$ cat src/rtl/funct_generator_pkg.sv
// rtl/funct_generator_pkg.sv - shared sizing constants for the function generator sample FIFO
package funct_generator_pkg;

  localparam int DEFAULT_DATA_WIDTH = 32;
  localparam int DEFAULT_ADDR_WIDTH = 4;
  localparam int DEPTH              = 1 << DEFAULT_ADDR_WIDTH;

endpackage

$ cat src/rtl/funct_generator_fifo_mem.sv
// rtl/funct_generator_fifo_mem.sv - simple dual-port sample RAM, synchronous write, registered read
module funct_generator_fifo_mem
  import funct_generator_pkg::*;
#(
  parameter int DATA_WIDTH = DEFAULT_DATA_WIDTH,
  parameter int ADDR_WIDTH = DEFAULT_ADDR_WIDTH
) (
  input  logic                         clk,
  input  logic                         wr_en_i,
  input  logic [ADDR_WIDTH-1:0]        wr_addr_i,
  input  logic signed [DATA_WIDTH-1:0] wr_data_i,
  input  logic                         rd_en_i,
  input  logic [ADDR_WIDTH-1:0]        rd_addr_i,
  output logic signed [DATA_WIDTH-1:0] rd_data_o
);

  logic signed [DATA_WIDTH-1:0] mem_q [1 << ADDR_WIDTH];
  logic signed [DATA_WIDTH-1:0] rd_data_q;

  // No reset: contents are only ever observed after a write has filled them.
  always_ff @(posedge clk) begin
    if (wr_en_i) begin
      mem_q[wr_addr_i] <= wr_data_i;
    end
    if (rd_en_i) begin
      rd_data_q <= mem_q[rd_addr_i];
    end
  end

  assign rd_data_o = rd_data_q;

endmodule

$ cat src/rtl/funct_generator_fifo.sv
// rtl/funct_generator_fifo.sv - sample FIFO between the function generator and its consumer
module funct_generator_fifo
  import funct_generator_pkg::*;
#(
  parameter int DATA_WIDTH = DEFAULT_DATA_WIDTH,
  parameter int ADDR_WIDTH = DEFAULT_ADDR_WIDTH,
  parameter int AFULL_TH   = 12
) (
  input  logic                         clk,
  input  logic                         rst,
  input  logic                         wr_en_i,
  input  logic signed [DATA_WIDTH-1:0] data_i,
  input  logic                         rd_en_i,
  input  logic                         clr_err_i,
  output logic signed [DATA_WIDTH-1:0] data_o,
  output logic                         rd_valid_o,
  output logic                         full_o,
  output logic                         empty_o,
  output logic                         afull_o,
  output logic [ADDR_WIDTH:0]          count_o,
  output logic                         overflow_o,
  output logic                         underflow_o
);

  localparam int PW = ADDR_WIDTH + 1;

  logic [PW-1:0]                wr_ptr_q, wr_ptr_d;
  logic [PW-1:0]                rd_ptr_q, rd_ptr_d;
  logic                         rd_valid_q;
  logic                         overflow_q, overflow_d;
  logic                         underflow_q, underflow_d;
  logic signed [DATA_WIDTH-1:0] hold_q;
  logic signed [DATA_WIDTH-1:0] mem_rdata;
  logic                         wr_accept, rd_accept;

  // Flags depend only on registered pointers, never on the request inputs.
  assign empty_o = (wr_ptr_q == rd_ptr_q);
  assign full_o  = (wr_ptr_q[ADDR_WIDTH-1:0] == rd_ptr_q[ADDR_WIDTH-1:0]) &&
                   (wr_ptr_q[ADDR_WIDTH] != rd_ptr_q[ADDR_WIDTH]);
  assign count_o = wr_ptr_q - rd_ptr_q;
  assign afull_o = (count_o >= PW'(AFULL_TH));

  assign wr_accept = wr_en_i && !full_o && !rst;
  assign rd_accept = rd_en_i && !empty_o && !rst;

  always_comb begin
    wr_ptr_d    = wr_ptr_q;
    rd_ptr_d    = rd_ptr_q;
    overflow_d  = overflow_q;
    underflow_d = underflow_q;
    if (wr_accept) begin
      wr_ptr_d = wr_ptr_q + PW'(1);
    end
    if (rd_accept) begin
      rd_ptr_d = rd_ptr_q + PW'(1);
    end
    if (clr_err_i) begin
      overflow_d  = 1'b0;
      underflow_d = 1'b0;
    end
    // A new error event in the same cycle as a clear keeps the flag set.
    if (wr_en_i && full_o) begin
      overflow_d = 1'b1;
    end
    if (rd_en_i && empty_o) begin
      underflow_d = 1'b1;
    end
  end

  always_ff @(posedge clk) begin
    if (rst) begin
      wr_ptr_q    <= '0;
      rd_ptr_q    <= '0;
      rd_valid_q  <= 1'b0;
      overflow_q  <= 1'b0;
      underflow_q <= 1'b0;
      hold_q      <= '0;
    end else begin
      wr_ptr_q    <= wr_ptr_d;
      rd_ptr_q    <= rd_ptr_d;
      rd_valid_q  <= rd_accept;
      overflow_q  <= overflow_d;
      underflow_q <= underflow_d;
      if (rd_valid_q) begin
        hold_q <= mem_rdata;
      end
    end
  end

  // The RAM read register cannot be reset, so data_o shows it only in the
  // valid cycle and otherwise the last delivered word (zero after reset).
  assign data_o      = rd_valid_q ? mem_rdata : hold_q;
  assign rd_valid_o  = rd_valid_q;
  assign overflow_o  = overflow_q;
  assign underflow_o = underflow_q;

  funct_generator_fifo_mem #(
    .DATA_WIDTH (DATA_WIDTH),
    .ADDR_WIDTH (ADDR_WIDTH)
  ) u_mem (
    .clk       (clk),
    .wr_en_i   (wr_accept),
    .wr_addr_i (wr_ptr_q[ADDR_WIDTH-1:0]),
    .wr_data_i (data_i),
    .rd_en_i   (rd_accept),
    .rd_addr_i (rd_ptr_q[ADDR_WIDTH-1:0]),
    .rd_data_o (mem_rdata)
  );

endmodule

$ cat config.mk
export PLATFORM = asap7
export DESIGN_NAME = funct_generator_fifo
export DESIGN_NICKNAME = d
export VERILOG_FILES = /design/src/rtl/funct_generator_pkg.sv /design/src/rtl/funct_generator_fifo_mem.sv /design/src/rtl/funct_generator_fifo.sv
export SDC_FILE = /design/constraint.sdc
export NUM_CORES = 1
export LEC_CHECK = 0
export CAP_MARGIN = 20
export CORE_ASPECT_RATIO = 1.4
export CORE_UTILIZATION = 35
export CORNER = BC
export CTS_CLUSTER_DIAMETER = 10
export DETAILED_ROUTE_END_ITERATION = 8
export DONT_BUFFER_PORTS = 1
export GPL_TIMING_DRIVEN = 0
export HOLD_SLACK_MARGIN = 2.0
export PLACE_DENSITY = 0.55
export SLEW_MARGIN = 20
export SYNTH_ARGS = -nofsm -noshare
export SYNTH_HDL_FRONTEND = slang
export SYNTH_HIERARCHICAL = 1
export SYNTH_MINIMUM_KEEP_SIZE = 0
export SYNTH_SLANG_ARGS = --single-unit
$ cat constraint.sdc
# times in ps, capacitances in fF
create_clock -name clk -period 466 [get_ports clk]
set_input_delay 46.6 -clock clk [delete_from_list [all_inputs] [get_ports clk]]
set_output_delay 46.6 -clock clk [all_outputs]
set_load 2 [all_outputs]
Word level (Yosys, flattened, before mapping)
Memory sizes are Yosys's and may differ from the RTL's. A register that Yosys moved wholly into a read port is not among the register bits.
Cells that the tools add are included.
{"block": "word_totals", "ramBits": 512, "mem_count": 1, "inputBits": 37, "rom_bits": 0, "out_inout_bits": 43, "reg_bits": 45, "latch_bits": 0, "elab_cells": 32}
{"block": "op_classes", "n_addsub": 3, "n_reduce_logical": 12, "shift": 0, "magnitude_cmp": 1, "multipliers": 0, "n_bitwise": 0, "eq_ne": 3, "muxes": 6, "div_mod_pow": 0}
{"name": "u_mem.mem_q", "words": 16, "width": 32, "rd": 1, "rd_clocked_by_memory_dff": 1, "wr": 1, "line_no": "funct_generator_fifo_mem.sv:17", "source": "logic signed [DATA_WIDTH-1:0] mem_q [1 << ADDR_WIDTH];"}
{"cell": "two-way mux 32 bit", "n": 1}
{"cell": "adder 5 x 1 -> 5 bit, second input constant", "n": 2}
{"cell": "logical AND 1 bit", "n": 7}
{"cell": "equality test 5 bit", "n": 1}
{"cell": ">= comparator 5 x 4 -> 1 bit, second input constant", "n": 1}
{"cell": "two-way mux 1 bit", "n": 5}
{"cell": "subtractor 5 bit", "n": 1}
{"cell": "equality test 4 bit", "n": 1}
{"cell": "nonzero test 2 bit", "n": 2}
{"cell": "zero test 1 bit", "n": 3}
{"cell": "!= test 1 bit", "n": 1}

Longest topological paths before layout
{"block": "depth", "word_depth": 7, "depth_mapped": 11}

Hierarchy
The synthesis kept the hierarchy.
{"mod": "funct_generator_fifo_mem", "area_each_um2": 345.940, "n_inst": 1, "seq_area_each_um2": 158.630, "cells_per_inst": 2686}
{"mod": "funct_generator_fifo", "area_each_um2": 31.959, "n_inst": 1, "seq_area_each_um2": 13.122, "cells_per_inst": 229}

Least setup slack after synthesis
No wires, ideal clock.
{"block": "synth_timing", "path_kind": "register to register", "startpoint": "reg wr_ptr_q[1]", "endpoint": "mem u_mem/mem_q[13][10] (netlist name)", "synth_period_minus_slack_ps": 283.7, "required_time_ps": 458.2, "setup_time_ps": 7.8, "arrival_ps": 275.9, "stages_incl_launch_ff": 11, "slack_ps": 182.3, "path_cell_list": "DFFHQNx1 > XOR2x2 > OR5x1 > BUFx3 > AND3x1 > AND3x1 > AND3x1 > BUFx2 > BUFx2 > NOR2x1 > AO21x1"}
{"block": "synth_between", "elab_chain_len": 7}
{"element": "start: declaration", "line_no": "funct_generator_fifo.sv:27", "source": "logic [PW-1:0] wr_ptr_q, wr_ptr_d;"}
{"element": "start signal: assignment", "line_no": "funct_generator_fifo.sv:79", "source": "wr_ptr_q <= wr_ptr_d;"}
{"element": "equality test 4 bit", "line_no": "funct_generator_fifo.sv:38", "source": "assign full_o = (wr_ptr_q[ADDR_WIDTH-1:0] == rd_ptr_q[ADDR_WIDTH-1:0]) &&"}
{"element": "logical AND 1 bit", "line_no": "funct_generator_fifo.sv:38"}
{"element": "zero test 1 bit", "line_no": "funct_generator_fifo.sv:43", "source": "assign wr_accept = wr_en_i && !full_o && !rst;"}
{"element": "logical AND 1 bit (2 in a row)", "line_no": "funct_generator_fifo.sv:43"}
{"element": "via wr_accept", "line_no": "funct_generator_fifo.sv:34", "source": "logic wr_accept, rd_accept;"}
{"element": "two-way mux 1 bit", "line_no": "funct_generator_fifo_mem.sv:22", "source": "if (wr_en_i) begin"}
{"element": "two-way mux 1 bit (implied by the code)", "line_no": "funct_generator_fifo_mem.sv:23", "source": "mem_q[wr_addr_i] <= wr_data_i;"}
{"element": "end: declaration", "line_no": "funct_generator_fifo_mem.sv:17"}
The timed path passes the listed nets, and every way through them passes these cells.

Worst setup path in the final report
{"block": "layout_timing", "startpoint": "reg rd_ptr_q[0]", "endpoint": "out afull_o"}
{"block": "layout_between", "elab_chain_len": 2}
{"element": "start: declaration", "line_no": "funct_generator_fifo.sv:28", "source": "logic [PW-1:0] rd_ptr_q, rd_ptr_d;"}
{"element": "start signal: assignment", "line_no": "funct_generator_fifo.sv:80", "source": "rd_ptr_q <= rd_ptr_d;"}
{"element": "subtractor 5 bit", "line_no": "funct_generator_fifo.sv:40", "source": "assign count_o = wr_ptr_q - rd_ptr_q;"}
{"element": "via count_o[4]", "line_no": "funct_generator_fifo.sv:20", "source": "output logic [ADDR_WIDTH:0] count_o,"}
{"element": ">= comparator 5 x 4 -> 1 bit", "line_no": "funct_generator_fifo.sv:41", "source": "assign afull_o = (count_o >= PW'(AFULL_TH));"}
{"element": "end: declaration", "line_no": "funct_generator_fifo.sv:19", "source": "output logic afull_o,"}
The timed path passes the listed nets, and every way through them passes these cells.

==> flow_metrics.py <==
metrics = {
    "setup_path": {
        "cp_num_cells": 7,
        "arrival_ps": 309,
        "path_cells": "INVx1 -> AND2x2 -> FAx1 -> MAJx2 -> MAJx2 -> XNOR2x2 -> AO21x1",
        "crit_path_frequent_cell": "MAJx2",
        "cpPeakStageDelay_ps": 48,
        "cp-start-kind": "flip-flop",
        "cp_top_family": "adder cells",
        "endpoint_kind": "output port",
        "critPathRequiredTime_ps": 419,
        "crit_slowest_cell": "DFFHQNx1",
        "critPathMaxFanout": 11,
        "worstSetupPathType": "flip-flop to output port",
        "worst-path-buf-inv": 1,
        "ff2ff_path_depth": 11,
    },
    "cts": {
        "clk_latency_ps": 81,
        "cts_tree": "done",
        "post-cts-setup-buffer-count": 0,
        "clk_pin_slew_worst_paths_ps": 16,
        "htree_levels": 1,
        "clock_path_buffers": 3,
        "cts_made_buffers": 30,
        "clock_sink_count": 589,
        "clk_root_buffer_cell": "BUFx8",
    },
    "floorplan": {
        "initial_utilization_pct": 35.3,
        "fp.dieH_um": 40.9,
        "die_w_um": 29.8,
        "row_count": 143,
        "die-area_mm2": 0.00122,
        "io_pins": 80,
        "core_mm2": 0.00107,
    },
    "yosys": {
        "syn-num-nets": 2953,
        "yosysTopAreaCell": "DFFHQNx1",
        "ys_top_cells_by_count": "DFFHQNx1 (589), AO21x1 (586), NOR2x1 (517)",
        "synth.distinct_cells": 40,
        "yosysMostFrequentCell": "DFFHQNx1",
        "ys_warn_count": 33,
        "ys_ff_latch": 589,
        "synth_area_leaders": "DFFHQNx1 (45%), AO21x1 (14%), NOR2x1 (12%)",
        "synth_top_area_share_pct": 45.4,
        "syn_inst": 2915,
        "synth_ff_type": "DFFHQNx1",
        "syn_area_um2": 378,
        "yosysSeqAreaShare_pct": 45.4,
        "synth.avg_cell_area_um2": 0.130,
        "async_reset_ff_share_pct": 0,
    },
    "sta": {
        "finalCritPeriodShare_pct": 76.3,
        "fin_worst_skew_ps": 10.3,
        "post-route-min-period_ps": 355,
        "max_freq_mhz": 2810,
        "tns_ps": 0,
        "setup_viol": 0,
        "slew_violations": 0,
        "worst_slew_pin_slew_ps": 73.7,
        "grt_setup_unrepaired": "no",
        "hold_viol": 0,
        "relSlewSlack_pct": 77.0,
    },
    "routing": {
        "wl_um": 11500,
        "wl_m4_um": 744,
        "wl_m3_um": 6410,
        "drt_iter0_markers": 633,
        "vias": 27800,
        "wl_per_cell_um": 3.31,
        "firstDrtPassIters": 4,
        "wl_m2_um": 4060,
        "route.detailed.drc": 0,
        "ant_nets": 0,
        "viasPerCell": 7.98,
    },
    "flow_run": {
        "cap_violations": 0,
    },
    "run_status": {
        "status": "complete, no violations",
    },
    "layout": {
        "diodes": 0,
        "nets": 3148,
        "fillers": 5201,
        "final_area_um2": 413,
        "final_cells": 3488,
        "area_growth_pct": 9.18,
        "drive_above_1_share_pct": 25.5,
    },
    "min_path": {
        "hp-class": "input port to flip-flop",
        "min_path_cells": 3,
    },
    "power_and_ir_drop": {
        "p_leak_nw": 267,
        "power_density_mw_per_mm2": 11900,
        "vdd_drop_max_uv": 5260,
    },
    "place": {
        "dp_hpwl_um": 8330,
        "placed_area_um2": 388,
        "gp_congestion": 0.598,
        "io_buffers": 0,
        "dp.cells": 3273,
    },
    "grt": {
        "grt_use_total_pct": 11.0,
        "grt_pass1_vias": 24100,
        "grt_overflow": 0,
        "grt_max_degree": 25,
        "grt_pass1_wl_um": 15900,
    },
}
-- cell usage in the layout, fill, tap and decap left out, drive strengths merged --
cell | Yosys | layout
INV | 174 | 174
AND3 | 13 | 13
AO32 | 2 | 2
OA21 | 10 | 10
FA | 1 | 1
CKINVDC | 0 | 1
NOR2 | 517 | 517
AO31 | 2 | 2
DFFHQN | 589 | 589
AND2 | 96 | 96
OA211 | 142 | 142
OAI21 | 42 | 42
NAND2 | 338 | 338
MAJ | 2 | 2
BUF | 251 | 465
OR5 | 2 | 2
AOI21 | 1 | 1
OR2 | 10 | 10
AO33 | 46 | 46
OR4 | 48 | 48
OAI22 | 9 | 9
AND5 | 1 | 1
NOR3 | 2 | 2
AO222 | 9 | 9
AND4 | 5 | 5
XOR2 | 5 | 5
AO21 | 586 | 586
XNOR2 | 12 | 12
-- metrics by stage --
stage	worst slack, ps	hold slack, ps	power, W	util, %
finish	111	7.07	0.00492	38.6
global route	97.4	2.04	0.00502	38.6
CTS	103	2.24	0.00493	38.6
detailed placement	120	47.4	0.00355	36.3
global placement	119	47.5	0.00354	36.3
floorplan	182	46.5	0.00338	-
-- final timing paths --
check                           from  slack (ps)                  end
setup / recovery         rd_ptr_q[0]         111              afull_o
hold reg to reg   u_mem/mem_q[7][18]          50   u_mem/mem_q[7][18]
hold / removal            data_i[21]           7  u_mem/mem_q[11][21]
setup reg to reg         wr_ptr_q[1]         124    u_mem/mem_q[0][6]
-- cell type report --
class | instances | area [um^2] | area share (%)
Buffer | 251 | 19.4 | 4.70
Clock buffer | 51 | 12.0 | 2.92
Clock inverter | 1 | 0.321 | 0.0777
Inverter | 174 | 7.74 | 1.88
Multi-Input combinational cell | 1901 | 179 | 43.4
Sequential cell | 589 | 172 | 41.6
Tap cell | 358 | 10.4 | 2.53
Timing Repair Buffer | 163 | 11.9 | 2.88
-- repair_timing --
item / CTS / global route
gates resized for setup: 0 / 0
endpoints found under the hold margin: 523 / 4
hold buffers: 160 / 3
-- sequential cells by signal, summed over array words and instances (netlist names) --
name,flops
underflow_o,1
u_mem/rd_data_o,32
u_mem/mem_q,512
wr_ptr_q,5
rd_valid_o,1
rd_ptr_q,5
overflow_o,1
hold_q,32
-- tightest hold or removal path, cell delays in order --
cell and delay (ps):
BUFx2 11, BUFx2 18, AO21x1 19
-- cells by family after synthesis --
group,share of synthesized area (%)
buffers and inverters,7.18
and+or+nand+nor,24.2
adders and majority gates,0.123
AOI/OAI and AO/OA,22.3
xor gates and xnor gates,0.756
DFF,45.4
-- power breakdown --
group / internal, W / switching [W] / total, W
sequential: 0.00234 / 0.000192 / 0.00253
combinational: 0.000497 / 0.000503 / 0.00100
clock: 0.000713 / 0.000673 / 0.00139
-- routing by layer --
layer | share of wire (%) | track usage, % | vias to the layer above
M1 | - | - | 10000
M2 | 35 | 22.8 | 15900
M3 | 56 | 26.8 | 1708
M4 | 6.5 | 0.990 | 188
M5 | 2.7 | 2.01 | 2
M6 | 0 | 0 | 2
M7 | 0.035 | 0 | -
Note: power is estimated with default switching activity, not from simulation.
